$ cat src/rtl/i2s_rx_sync_pkg.sv
// Shared definitions for the I2S receive path.
//  - state_e : deserialiser FSM states
//  - CH_L/CH_R : channel encoding, which matches the lrclk level (0 = left, 1 = right)
//  - is_left_start : detects the lrclk 1->0 transition that opens a stereo frame
package i2s_rx_sync_pkg;

  typedef enum logic [1:0] {
    ST_IDLE  = 2'd0,
    ST_SHIFT = 2'd1,
    ST_WAIT  = 2'd2
  } state_e;

  localparam logic CH_L = 1'b0;
  localparam logic CH_R = 1'b1;

  function automatic logic is_left_start(input logic lr_prev, input logic lr_now);
    return lr_prev & ~lr_now;
  endfunction

endpackage

$ cat src/rtl/i2s_rx_sync_edge.sv
// Synchroniser for one asynchronous input, with edge pulses derived from the
// synchronised level.
//  clk     in   system clock
//  rst_n   in   asynchronous active-low reset
//  async_i in   asynchronous input
//  level_o out  synchronised level (SYNC_STAGES flops after the pin)
//  rise_o  out  one-clk pulse: level_o is 1 and was 0 in the previous cycle
//  fall_o  out  one-clk pulse: level_o is 0 and was 1 in the previous cycle
module i2s_rx_sync_edge #(
  parameter int SYNC_STAGES = 2
) (
  input  logic clk,
  input  logic rst_n,
  input  logic async_i,
  output logic level_o,
  output logic rise_o,
  output logic fall_o
);

  logic [SYNC_STAGES-1:0] sync_q;
  logic                   prev_q;

  always_ff @(posedge clk or negedge rst_n) begin
    if (!rst_n) begin
      sync_q <= '0;
      prev_q <= 1'b0;
    end else begin
      sync_q <= {sync_q[SYNC_STAGES-2:0], async_i};
      prev_q <= sync_q[SYNC_STAGES-1];
    end
  end

  // Edges are combinational on the last stage so they add no latency beyond
  // the synchroniser itself.
  assign level_o = sync_q[SYNC_STAGES-1];
  assign rise_o  = sync_q[SYNC_STAGES-1] & ~prev_q;
  assign fall_o  = ~sync_q[SYNC_STAGES-1] & prev_q;

endmodule

$ cat src/rtl/i2s_rx_sync.sv
// Single-clock I2S receiver. bclk, lrclk and sdata are oversampled in the clk
// domain; each stereo frame is deserialised MSB-first into BITSIZE-bit words.
//  clk        in   system clock (>= 8x bclk)
//  reset      in   asynchronous active-low reset
//  bclk       in   codec bit clock, sampled as data
//  lrclk      in   codec LR clock, 0 = left, 1 = right
//  sdata      in   codec serial data
//  left_chan  out  last complete left word (held between frames)
//  right_chan out  last complete right word (held between frames)
//  valid      out  one-clk pulse when left_chan/right_chan update together
//  frame_err  out  one-clk pulse when a word is cut short by an LR change
module i2s_rx_sync
  import i2s_rx_sync_pkg::*;
#(
  parameter int BITSIZE     = 16,
  parameter int SYNC_STAGES = 2
) (
  input  logic               clk,
  input  logic               reset,
  input  logic               bclk,
  input  logic               lrclk,
  input  logic               sdata,
  output logic [BITSIZE-1:0] left_chan,
  output logic [BITSIZE-1:0] right_chan,
  output logic               valid,
  output logic               frame_err
);

  localparam int            CW       = $clog2(BITSIZE);
  localparam logic [CW-1:0] CNT_LAST = CW'(BITSIZE - 1);

  // ---------------------------------------------------------------- inputs
  logic bre;
  logic lrclk_s;
  logic sdata_s;
  logic bclk_level_unused;
  logic bclk_fall_unused;
  logic lrclk_rise_unused;
  logic lrclk_fall_unused;
  logic sdata_rise_unused;
  logic sdata_fall_unused;

  // All three inputs share the same depth so lrclk/sdata are aligned with bre.
  i2s_rx_sync_edge #(.SYNC_STAGES(SYNC_STAGES)) u_sync_bclk (
    .clk     (clk),
    .rst_n   (reset),
    .async_i (bclk),
    .level_o (bclk_level_unused),
    .rise_o  (bre),
    .fall_o  (bclk_fall_unused)
  );

  i2s_rx_sync_edge #(.SYNC_STAGES(SYNC_STAGES)) u_sync_lrclk (
    .clk     (clk),
    .rst_n   (reset),
    .async_i (lrclk),
    .level_o (lrclk_s),
    .rise_o  (lrclk_rise_unused),
    .fall_o  (lrclk_fall_unused)
  );

  i2s_rx_sync_edge #(.SYNC_STAGES(SYNC_STAGES)) u_sync_sdata (
    .clk     (clk),
    .rst_n   (reset),
    .async_i (sdata),
    .level_o (sdata_s),
    .rise_o  (sdata_rise_unused),
    .fall_o  (sdata_fall_unused)
  );

  // ---------------------------------------------------------------- state
  state_e             state_q,  state_d;
  logic               ch_q,     ch_d;
  logic [CW-1:0]      cnt_q,    cnt_d;
  logic [BITSIZE-1:0] shreg_q,  shreg_d;
  logic [BITSIZE-1:0] hold_l_q, hold_l_d;
  logic [BITSIZE-1:0] hold_r_q, hold_r_d;
  logic               bad_q,    bad_d;
  logic               lr_prev_q, lr_prev_d;
  logic               pend_q,   pend_d;
  logic               err_q,    err_d;
  logic [BITSIZE-1:0] left_q,   left_d;
  logic [BITSIZE-1:0] right_q,  right_d;
  logic               valid_q,  valid_d;

  logic               lr_chg;
  logic [BITSIZE-1:0] word;

  assign lr_chg = (lrclk_s != lr_prev_q);
  // Word as it stands once the current sdata bit is shifted in.
  assign word   = {shreg_q[BITSIZE-2:0], sdata_s};

  always_comb begin
    state_d   = state_q;
    ch_d      = ch_q;
    cnt_d     = cnt_q;
    shreg_d   = shreg_q;
    hold_l_d  = hold_l_q;
    hold_r_d  = hold_r_q;
    bad_d     = bad_q;
    lr_prev_d = lr_prev_q;
    pend_d    = 1'b0;
    err_d     = 1'b0;

    if (bre) begin
      lr_prev_d = lrclk_s;
      unique case (state_q)
        ST_IDLE: begin
          // Only a left start can open the first pair after reset; any
          // right word seen before it is dropped.
          if (is_left_start(lr_prev_q, lrclk_s)) begin
            state_d = ST_SHIFT;
            ch_d    = CH_L;
            cnt_d   = '0;
            bad_d   = 1'b0;
          end
        end

        ST_SHIFT: begin
          if (lr_chg) begin
            // Word cut short. A cut left word spoils the right word that
            // follows; a cut right word ends its pair, and the new left
            // start begins a clean one.
            err_d   = 1'b1;
            ch_d    = lrclk_s;
            cnt_d   = '0;
            bad_d   = (lrclk_s == CH_R);
          end else if (cnt_q == CNT_LAST) begin
            state_d = ST_WAIT;
            if (ch_q == CH_L) begin
              hold_l_d = word;
            end else begin
              hold_r_d = word;
              pend_d   = ~bad_q;
            end
          end else begin
            shreg_d = word;
            cnt_d   = cnt_q + CW'(1);
          end
        end

        ST_WAIT: begin
          // Bits past BITSIZE in a wide slot are dropped here. The LR change
          // bre is the one-bit delay slot; the MSB follows on the next bre.
          if (lr_chg) begin
            state_d = ST_SHIFT;
            ch_d    = lrclk_s;
            cnt_d   = '0;
            if (lrclk_s == CH_L) begin
              bad_d = 1'b0;
            end
          end
        end

        default: state_d = ST_IDLE;
      endcase
    end
  end

  // The output copy runs one clk after hold_r is written so both words
  // change on the same edge as valid.
  always_comb begin
    left_d  = left_q;
    right_d = right_q;
    valid_d = pend_q;
    if (pend_q) begin
      left_d  = hold_l_q;
      right_d = hold_r_q;
    end
  end

  always_ff @(posedge clk or negedge reset) begin
    if (!reset) begin
      state_q   <= ST_IDLE;
      ch_q      <= CH_L;
      cnt_q     <= '0;
      shreg_q   <= '0;
      hold_l_q  <= '0;
      hold_r_q  <= '0;
      bad_q     <= 1'b0;
      lr_prev_q <= 1'b0;
      pend_q    <= 1'b0;
      err_q     <= 1'b0;
      left_q    <= '0;
      right_q   <= '0;
      valid_q   <= 1'b0;
    end else begin
      state_q   <= state_d;
      ch_q      <= ch_d;
      cnt_q     <= cnt_d;
      shreg_q   <= shreg_d;
      hold_l_q  <= hold_l_d;
      hold_r_q  <= hold_r_d;
      bad_q     <= bad_d;
      lr_prev_q <= lr_prev_d;
      pend_q    <= pend_d;
      err_q     <= err_d;
      left_q    <= left_d;
      right_q   <= right_d;
      valid_q   <= valid_d;
    end
  end

  assign left_chan  = left_q;
  assign right_chan = right_q;
  assign valid      = valid_q;
  assign frame_err  = err_q;

endmodule

$ cat config.mk
export PLATFORM = asap7
export DESIGN_NAME = i2s_rx_sync
export DESIGN_NICKNAME = d
export VERILOG_FILES = /design/src/rtl/i2s_rx_sync_pkg.sv /design/src/rtl/i2s_rx_sync_edge.sv /design/src/rtl/i2s_rx_sync.sv
export SDC_FILE = /design/constraint.sdc
export NUM_CORES = 1
export LEC_CHECK = 0
export BUFFER_PORTS_ARGS = -buffer_cell BUFx2_ASAP7_75t_R
export CORE_MARGIN = 2
export CORE_UTILIZATION = 25
export CORNER = TC
export CTS_BUF_LIST = BUFx16f_ASAP7_75t_R
export CTS_CLUSTER_DIAMETER = 50
export DETAILED_ROUTE_END_ITERATION = 8
export SYNTH_ARGS = -nofsm -noshare
export SYNTH_HDL_FRONTEND = slang
export SYNTH_SLANG_ARGS = --single-unit
$ cat constraint.sdc
# times in ps, capacitances in fF
create_clock -name clk -period 385 [get_ports clk]
set_clock_uncertainty 15 [all_clocks]
set_input_delay 19.25 -clock clk [delete_from_list [all_inputs] [get_ports clk]]
set_output_delay 19.25 -clock clk [all_outputs]
set_load 3 [all_outputs]
==> metrics.md, run 1 <==
| Metric | Value |
|---|---|
| Adder-Cell Fraction of Synth Area | 0% |
| Port Buf Inserts | 38 |
| Worst-Margin Slew | 149.1 ps |
| Simple logic cell fraction of the synthesized area | 15.91% |
| Post-route DRC | 0 |
| PwrDens | 8226 nW/µm² |
| First-pass GRT wire length | 1799 µm |
| # IOs | 39 |
| Most frequent cells in the layout | 98 x DFFASRHQNx1, 98 x TIEHIx1, 52 x INVx1, 49 x AND2x2, 49 x BUFx2 |
| Largest family of logic cells by synthesized area | compound AO/OA/AOI/OAI gates |
| Reg2Reg Depth | 5 |
| Diodes inserted | 0 |
| Die width | 19.78 µm |
| FF+latch count, synth | 98 |
| Hold Crit Class | in -> reg |
| Highest Signal Layer | M5 |
| Final min period | 333.1 ps |
| Crit Path Class | reg -> reg |
| CTS Sinks | 98 |
| Worst-path clk slew | 12 ps |
| Synthesized area per cell | 0.1646 µm² |
| DR vias/cell | 5.648 |
| Tot GR Track Use | 3.563% |
| Fin. max-slew vios | 0 |
| Vias in the first global route | 3,554 |
| Pin count of the biggest net entering global routing | 68 |
| Max-cap violations | 0 |
| Placed cell count | 616 |
| Netlist Area Pre-Place | 62.21 µm² |
| Wire length per cell | 1.685 µm |
| Detailed Place HPWL | 769 µm |
| Total negative slack | 0 ps |
| RSZ-0062 raised after global routing | no |
| Worst setup margin | 51.95 ps |
| Fin. Hold Viols | 0 |
| Root Driver | BUFx16f |
| CTS tree | done |
| Ratio of cells with drive above 1 in the final layout | 31.51% |
| Hold path cells | 4 |
| Gate count after technology mapping | 378 |
| XOR/XNOR Fraction of Synth Area | 0.2578% |
| Layout net count | 530 |
| Synth Flop Type | DFFASRHQNx1 |
| # Post-CTS Setup Buffers | 0 |
| Worst ir drop on vdd | 4.935 mV |
| M4 routed WL | 80 µm |
| Global route overflow | 0 |
| Clk Latency, worst-skew pair | 48 ps |
| Initial drt markers | 148 |
| Final Non-Filler Cells | 644 |
| Leakage | 0.05680 µW |
| Final worst-path cycle share | 86.51% |
| Rel. slew slack | 53.40% |
| Number of fill cells | 1,126 |
| Setup crit end kind | register |
| Register area share after synthesis | 59.71% |
| Area grow syn2layout | 22.33% |
| Flop-to-flop setup slack | 52 ps |
| Worst Path Required | 397 ps |
| Post-synthesis compound-gate area fraction | 17.53% |
| Worst EP arrival | 345 ps |
| Crit start category | register |
| ANT nets after route | 0 |
| Max H-tree Level | 3 |
| Max Root-Sink Buffers | 2 |
| Core area | 241.8 µm² |
| Unique masters post-synth | 28 |
| M3 wire len | 554 µm |
| Crit-path max FO | 16 |
| Pre-CTS WS | 50.07 ps |
| Initial Utilization | 25.73% |
| FP Rows | 57 |
| Setup-failing EPs final | 0 |
| Fmax | 3.003 GHz |
| YS warnings | 1 |
| Async set or reset register ratio after synthesis | 100.0% |
| Total power | 626.1 µW |
| Via count | 3,637 |
| Die ar. | 391.1 µm² |
| Outcome | finished, final reports clean |
| Total CTS buffers | 9 |
| GP Congestion | 0.5312 |
| Drt total wl | 1085 µm |
| DRT Pass-1 Iters | 2 |
| Die Ht | 19.78 µm |
| M2 wire length | 426 µm |
## cell usage after synthesis, types with 2 or more instances
master       instances  area [µm²]
AND2x2              49       4.287
AND3x1               4      0.3499
AND4x1               3      0.3062
AO21x1               3      0.2624
AOI21x1             48       5.599
BUFx2               11      0.8019
BUFx3                3      0.2624
BUFx6f               4      0.5832
DFFASRHQNx1         98       37.15
INVx1               51       2.231
NAND2x1             34       2.974
NOR2x1               3      0.2624
NOR3x1               2      0.3208
OA21x2              39       3.980
OAI21x1              5      0.5832
OR3x1                6      0.5249
OR4x1                3      0.3062
OR4x2                2      0.2333
## metal layers
metal	track usage, %	vias up
M7	0	-
M6	0	0
M5	0.9819	0
M4	1.464	26
M3	7.259	119
M2	7.684	2093
M1	-	1399
## state kept, by name, indices dropped and copies added (netlist names), 2 cells and up
signal               flops
u_sync_sdata.sync_q      2
hold_l_q                16
hold_r_q                16
state_q                  2
u_sync_bclk.sync_q       2
u_sync_lrclk.sync_q      2
cnt_q                    4
shreg_q                 15
right_chan              16
left_chan               16
## repair_timing
| item | in CTS | in global routing |
|---|---|---|
| hold endpoints to repair | 34 | 2 |
| resized for setup | 0 | 0 |
| hold buffers | 11 | 1 |
## per-stage QoR
stage	hold WS [ps]	area (µm²)	util (%)
2_1_floorplan	-16.91	66.46	-
3_3_place_gp	9.869	71.57	29.60
3_5_place_dp	9.934	71.57	29.60
4_1_cts	1.117	76.03	31.44
5_1_grt	6.526	76.11	31.47
6_report	8.420	76.11	31.47
## logic make-up after synthesis
logic type | after synthesis
other cells | 1
xor+xnor | 1
buf+inv | 71
flops | 98
simple gates | 109
compound gates | 98
## report_power, final
group          leakage, µW  total (µW)  internal, µW  switching [µW]
registers           0.0151         278           235            43.2
clock network      0.00522         291           169             122
logic               0.0365        57.6          23.8            33.8
## layout make-up
class                      count  area [µm²]  area share [%]
tap                          114       3.324           4.368
tie                           98       4.287           5.632
multi-input combinational    208       20.97           27.55
timing repair buffer          58       4.418           5.805
sequential                    98       37.15           48.81
clock inverter                 7      0.7727           1.015
inverter                      52       2.304           3.027
clock buffer                   9       2.887           3.793
## worst max-delay path, cell delays in order (launching register included)
cell and delay, ps:
DFFASRHQNx1 74, XOR2x2 48, OR3x2 50, OR4x2 73, AND2x2 35, AOI21x1 12
## final timing paths
check,end,startpoint
worst max-delay path,hold_l_q[15]$_DFFE_PN0P_,lr_prev_q$_DFFE_PN0P_
worst min-delay path,u_sync_sdata.sync_q[0]$_DFF_PN0_,sdata
worst max register to register,hold_l_q[15]$_DFFE_PN0P_,lr_prev_q$_DFFE_PN0P_
worst min register to register,u_sync_bclk.sync_q[1]$_DFF_PN0_,u_sync_bclk.sync_q[0]$_DFF_PN0_
max in group asynchronous,left_chan[3]$_DFFE_PN0P_,reset
min in group asynchronous,shreg_q[3]$_DFFE_PN0P_,reset
Power figures use the tool's default switching activity.
==> run 2: changes to the inputs <==
ABC_AREA = 1   (was default)
==> metrics.md, run 2 <==
| Metric | Value |
|---|---|
| Via count | 4,071 |
| Reg2Reg Depth | 5 |
| CTS Hold Bufs | 12 |
| First-pass GRT wire length | 1923 µm |
| Global route overflow | 0 |
| Crit-path cells | AND2x2 -> OAI21x1 -> NOR2x1 -> AO21x1 -> NAND2x1 |
| RSZ-0062 raised after global routing | no |
| CTS tree | done |
| Area leader, netlist | DFFASRHQNx1 |
| Final min period | 322.8 ps |
| Detailed Place HPWL | 825.9 µm |
| Diodes inserted | 0 |
| Root Driver | BUFx16f |
| Pre-CTS WS | 63.53 ps |
| Initial Utilization | 25.58% |
| Setup crit start | u_sync_lrclk.sync_q[1]$_DFF_PN0_ |
| Most frequent cells in the layout | 98 x DFFASRHQNx1, 98 x TIEHIx1, 70 x INVx1, 62 x NOR2x1, 50 x AO21x1 |
| Crit Path Class | reg -> reg |
| Synthesized area per cell | 0.1510 µm² |
| # Post-CTS Setup Buffers | 0 |
| Core area | 265.1 µm² |
| Fmax | 3.098 GHz |
| Total CTS buffers | 9 |
| Port Buf Inserts | 38 |
| Die width | 20.47 µm |
| Register area share after synthesis | 54.80% |
| Worst setup margin | 62.20 ps |
| Hold Crit Class | in -> async |
| Max-cap violations | 0 |
| Placed cell count | 687 |
| Total negative slack | 0 ps |
| Flop-to-flop setup slack | 62 ps |
| Initial drt markers | 131 |
| Worst ir drop on vdd | 4.274 mV |
| Crit start category | register |
| Area grow syn2layout | 19.81% |
| Pin count of the biggest net entering global routing | 71 |
| Layout net count | 595 |
| Tot GR Track Use | 3.572% |
| Worst EP arrival | 338 ps |
| Netlist Area Pre-Place | 67.80 µm² |
| Unique masters post-synth | 29 |
| # IOs | 39 |
| Max Root-Sink Buffers | 2 |
| Setup crit end kind | register |
| Max incr delay on CP | 86 ps |
| Slowest CP cell | DFFASRHQNx1 |
| Outcome | finished, final reports clean |
| Wire length per cell | 1.642 µm |
| Final worst-path cycle share | 83.84% |
| FF+latch count, synth | 98 |
| Clk Latency, worst-skew pair | 49 ps |
| Crit-path max FO | 15 |
| Die Ht | 20.47 µm |
| GP Congestion | 0.5277 |
| ANT nets after route | 0 |
| Synth top area cells | DFFASRHQNx1 55%, NOR2x1 8.0%, OAI21x1 6.5%, AO21x1 6.5%, INVx1 4.4% |
| Synth Flop Type | DFFASRHQNx1 |
| Fin. Hold Viols | 0 |
| Post-synth top cells | 98 x DFFASRHQNx1, 68 x INVx1, 62 x NOR2x1 |
| Setup-failing EPs final | 0 |
| Drt total wl | 1174 µm |
| Vias in the first global route | 3,639 |
| Rel. slew slack | 39.92% |
| Max H-tree Level | 3 |
| Async set or reset register ratio after synthesis | 100.0% |
| DRT Pass-1 Iters | 3 |
| Worst Path Required | 400 ps |
| Post-route DRC | 0 |
| Most frequent cell after synthesis | DFFASRHQNx1 |
| YS warnings | 1 |
| Leakage | 0.05440 µW |
| Fin. max-slew vios | 0 |
| Ratio of cells with drive above 1 in the final layout | 18.15% |
| CTS Sinks | 98 |
| DR vias/cell | 5.694 |
| Gate count after technology mapping | 449 |
| Worst-Margin Slew | 192.2 ps |
| PwrDens | 9492 nW/µm² |
| Die ar. | 418.9 µm² |
| Final Non-Filler Cells | 715 |
| Post-CTS sizing | 0 |
| Post-synth top area share | 54.80% |
| RR Startpoint | u_sync_lrclk.sync_q[1]$_DFF_PN0_ |
| Worst-path clk slew | 12 ps |
| FP Rows | 60 |
| Worst R2R End | shreg_q[6]$_DFFE_PN0P_ |
run 2: cell count changes after synthesis, moves of 25 or more:
| cell | previous run | this run |
|---|---|---|
| OAI21x1 | 5 | 38 |
| NOR2x1 | 3 | 62 |
| AOI21x1 | 48 | 5 |
| AO21x1 | 3 | 50 |
| OA21x2 | 39 | 14 |
| AND2x2 | 49 | 3 |
run 2: cells by family after synthesis:
| logic type | share of synthesized area, % |
|---|---|
| buffers and inverters | 8.022 |
| other | 0.06452 |
| and+or+nand+nor | 19.29 |
| AOI/OAI and AO/OA | 16.65 |
| xor gates and xnor gates | 1.183 |
| DFF | 54.80 |
run 2: worst max path at each step:
stage / endpoint / depth (start not counted)
global placement: shreg_q[6]$_DFFE_PN0P_ / 5
detailed placement: shreg_q[6]$_DFFE_PN0P_ / 5
finish: shreg_q[6]$_DFFE_PN0P_ / 5
global route: shreg_q[6]$_DFFE_PN0P_ / 5
floorplan: hold_r_q[10]$_DFFE_PN0P_ / 8
CTS: shreg_q[6]$_DFFE_PN0P_ / 5
run 2: final cells by class:
| type | count | area (µm²) |
|---|---|---|
| Fill cell | 1246 | 183.8 |
| Sequential cell | 98 | 37.15 |
| Multi-Input combinational cell | 253 | 25.17 |
| Timing Repair Buffer | 57 | 4.389 |
| Tie cell | 98 | 4.287 |
| Tap cell | 120 | 3.499 |
| Inverter | 73 | 3.281 |
| Clock buffer | 9 | 2.887 |
| Clock inverter | 7 | 0.5686 |
run 2: power breakdown:
part	internal (µW)	switching, µW
Clock	169	123
Combinational	69.5	104
Sequential	255	50.4
run 2: through the flow:
| step | area [µm²] | power (µW) | hold slack [ps] | utilization [%] |
|---|---|---|---|---|
| 2_1_floorplan | 72.04 | 455.1 | -16.91 | - |
| 3_3_place_gp | 76.89 | 481.0 | 9.769 | 29.01 |
| 3_5_place_dp | 76.89 | 482.6 | 9.870 | 29.01 |
| 6_report | 81.23 | 771.0 | 4.047 | 30.64 |
| 4_1_cts | 81.23 | 778.2 | 4.342 | 30.64 |
| 5_1_grt | 81.23 | 801.1 | 5.831 | 30.64 |
run 2: worst max-delay path: cells and delay by family (launching register included):
family	cells	cell delay [ps]
flops	1	86
compound gates	2	82
simple gates	3	118
run 2: routing by layer:
metal / global-route usage (%) / wire (µm) / up-vias
M1: - / - / 1602
M2: 8.152 / 476 / 2307
M3: 7.123 / 600 / 135
M4: 1.432 / 74 / 27
M5: 0.7018 / 23 / 0
M6: 0 / 0 / 0
M7: 0 / 0 / -
==> run 3: changes to the inputs <==
clock period = 330 ps   (was 385 ps; I/O delays follow)
==> metrics.md, run 3 (synthesis gave the netlist of run 2 again) <==
| Metric | Value |
|---|---|
| Outcome | finished, final reports clean |
| Clk Latency, worst-skew pair | 50 ps |
| Worst-path clk slew | 14 ps |
| Diodes inserted | 0 |
| Fin. max-slew vios | 0 |
| Core area | 265.1 µm² |
| DRT Pass-1 Iters | 4 |
| Number of fill cells | 1,238 |
| Setup crit end kind | register |
| Max H-tree Level | 3 |
| Final worst-path cycle share | 93.90% |
| Initial Utilization | 25.58% |
| ANT nets after route | 0 |
| Crit start category | register |
| # IOs | 39 |
| Tot GR Track Use | 3.620% |
| Hold Crit Class | in -> async |
| Worst R2R End | shreg_q[6]$_DFFE_PN0P_ |
| Total CTS buffers | 9 |
| Die width | 20.47 µm |
| Wire length per cell | 1.650 µm |
| CTS tree | done |
| Drt total wl | 1183 µm |
| Most frequent cells in the layout | 98 x DFFASRHQNx1, 98 x TIEHIx1, 68 x INVx1, 62 x NOR2x1, 50 x AO21x1 |
| Final min period | 309.9 ps |
| Cell Area, Placed | 77.30 µm² |
| GP Congestion | 0.5281 |
| Crit Path Class | reg -> reg |
| Global route overflow | 0 |
| FP Rows | 60 |
| DR vias/cell | 5.579 |
| Crit-path cells | AND2x2 -> OAI21x1 -> NOR2x1 -> AO21x1 -> NAND2x1 |
| Die Ht | 20.47 µm |
| Setup-failing EPs final | 0 |
| Post-CTS sizing | 0 |
| PwrDens | 11,090 nW/µm² |
| Layout net count | 597 |
| Max Root-Sink Buffers | 2 |
| Max incr delay on CP | 85 ps |
| Fmax | 3.227 GHz |
| Crit-path max FO | 15 |
| Area grow syn2layout | 21.14% |
| Worst Path Required | 346 ps |
| Worst EP arrival | 326 ps |
| Rel. slew slack | 44.88% |
| Total negative slack | 0 ps |
| Flop-to-flop setup slack | 20 ps |
| Cell area after layout | 82.13 µm² |
| Ratio of cells with drive above 1 in the final layout | 18.76% |
| Placed cell count | 689 |
| First-pass GRT wire length | 1925 µm |
| Slowest CP cell | DFFASRHQNx1 |
| Reg2Reg Depth | 5 |
| Via count | 4,000 |
| RSZ-0062 raised after global routing | no |
| Initial drt markers | 158 |
| Post-route DRC | 0 |
| Port Buf Inserts | 38 |
| Detailed Place HPWL | 847.7 µm |
| Worst-Margin Slew | 176.4 ps |
| Die ar. | 418.9 µm² |
| Leakage | 0.05553 µW |
| Max-cap violations | 0 |
| Pin count of the biggest net entering global routing | 66 |
| Vias in the first global route | 3,616 |
| RR Startpoint | u_sync_lrclk.sync_q[1]$_DFF_PN0_ |
| WP buf/inv | 0 |
| CTS Sinks | 98 |
| Worst ir drop on vdd | 4.729 mV |
| Fin. Hold Viols | 0 |
| Kind of cell adding the most delay to the critical path | simple AND/OR/NAND/NOR gates |
| Final Non-Filler Cells | 717 |
| Root Driver | BUFx16f |
-- run 3: worst register-to-register path, stage by stage, from the launching register on --
cell	delay (ps)
DFFASRHQNx1	85
AND2x2	35
OAI21x1	37
NOR2x1	66
AO21x1	41
NAND2x1	13
-- run 3: per-layer routing --
layer,track usage [%],vias up,routed length (µm)
M7,0,-,0
M6,0,0,0
M5,0.7787,0,18
M4,1.517,33,67
M3,7.443,102,622
M2,7.873,2259,475
M1,-,1606,-
-- run 3: area by class of cell --
type                       count  area [µm²]  share of cell area (%)
tie                           98       4.287                   5.219
multi-input combinational    253       25.17                   30.64
clock inverter                 7       1.064                   1.296
tap                          120       3.499                   4.261
clock buffer                   9       2.887                   3.515
timing repair buffer          59       4.797                   5.841
sequential                    98       37.15                   45.23
inverter                      73       3.281                   3.994
-- run 3: worst max path at each step --
| stage | start | endpoint | cells after the start |
|---|---|---|---|
| global route | u_sync_lrclk.sync_q[1]$_DFF_PN0_ | shreg_q[6]$_DFFE_PN0P_ | 5 |
| global placement | u_sync_lrclk.sync_q[1]$_DFF_PN0_ | shreg_q[6]$_DFFE_PN0P_ | 5 |
| finish | u_sync_lrclk.sync_q[1]$_DFF_PN0_ | shreg_q[6]$_DFFE_PN0P_ | 5 |
| CTS | u_sync_lrclk.sync_q[1]$_DFF_PN0_ | shreg_q[6]$_DFFE_PN0P_ | 5 |
| floorplan | cnt_q[1]$_DFFE_PN0P_ | hold_r_q[10]$_DFFE_PN0P_ | 8 |
| detailed placement | u_sync_lrclk.sync_q[1]$_DFF_PN0_ | shreg_q[6]$_DFFE_PN0P_ | 5 |
-- run 3: per-stage QoR --
step | hold slack, ps | worst slack, ps | total power [µW] | util [%]
finish | 1.918 | 20.14 | 910.6 | 30.98
global route | 2.357 | 7.572 | 943.9 | 30.98
CTS | 0.9754 | 17.09 | 919.3 | 30.98
detailed placement | 7.036 | 19.13 | 565.7 | 29.16
global placement | 6.981 | 20.52 | 564.0 | 29.16
floorplan | -19.66 | 45.43 | 531.0 | -
-- run 3: repair_timing --
action,4_1_cts,5_1_grt
endpoints found under the hold margin,41,0
setup buffers,0,0
hold buffers,12,0
-- run 3: report_power, final --
group | total [µW] | switching (µW) | internal, µW
Clock | 349 | 151 | 199
Combinational | 205 | 122 | 82.1
Sequential | 357 | 59.3 | 297
Total | 911 | 333 | 578
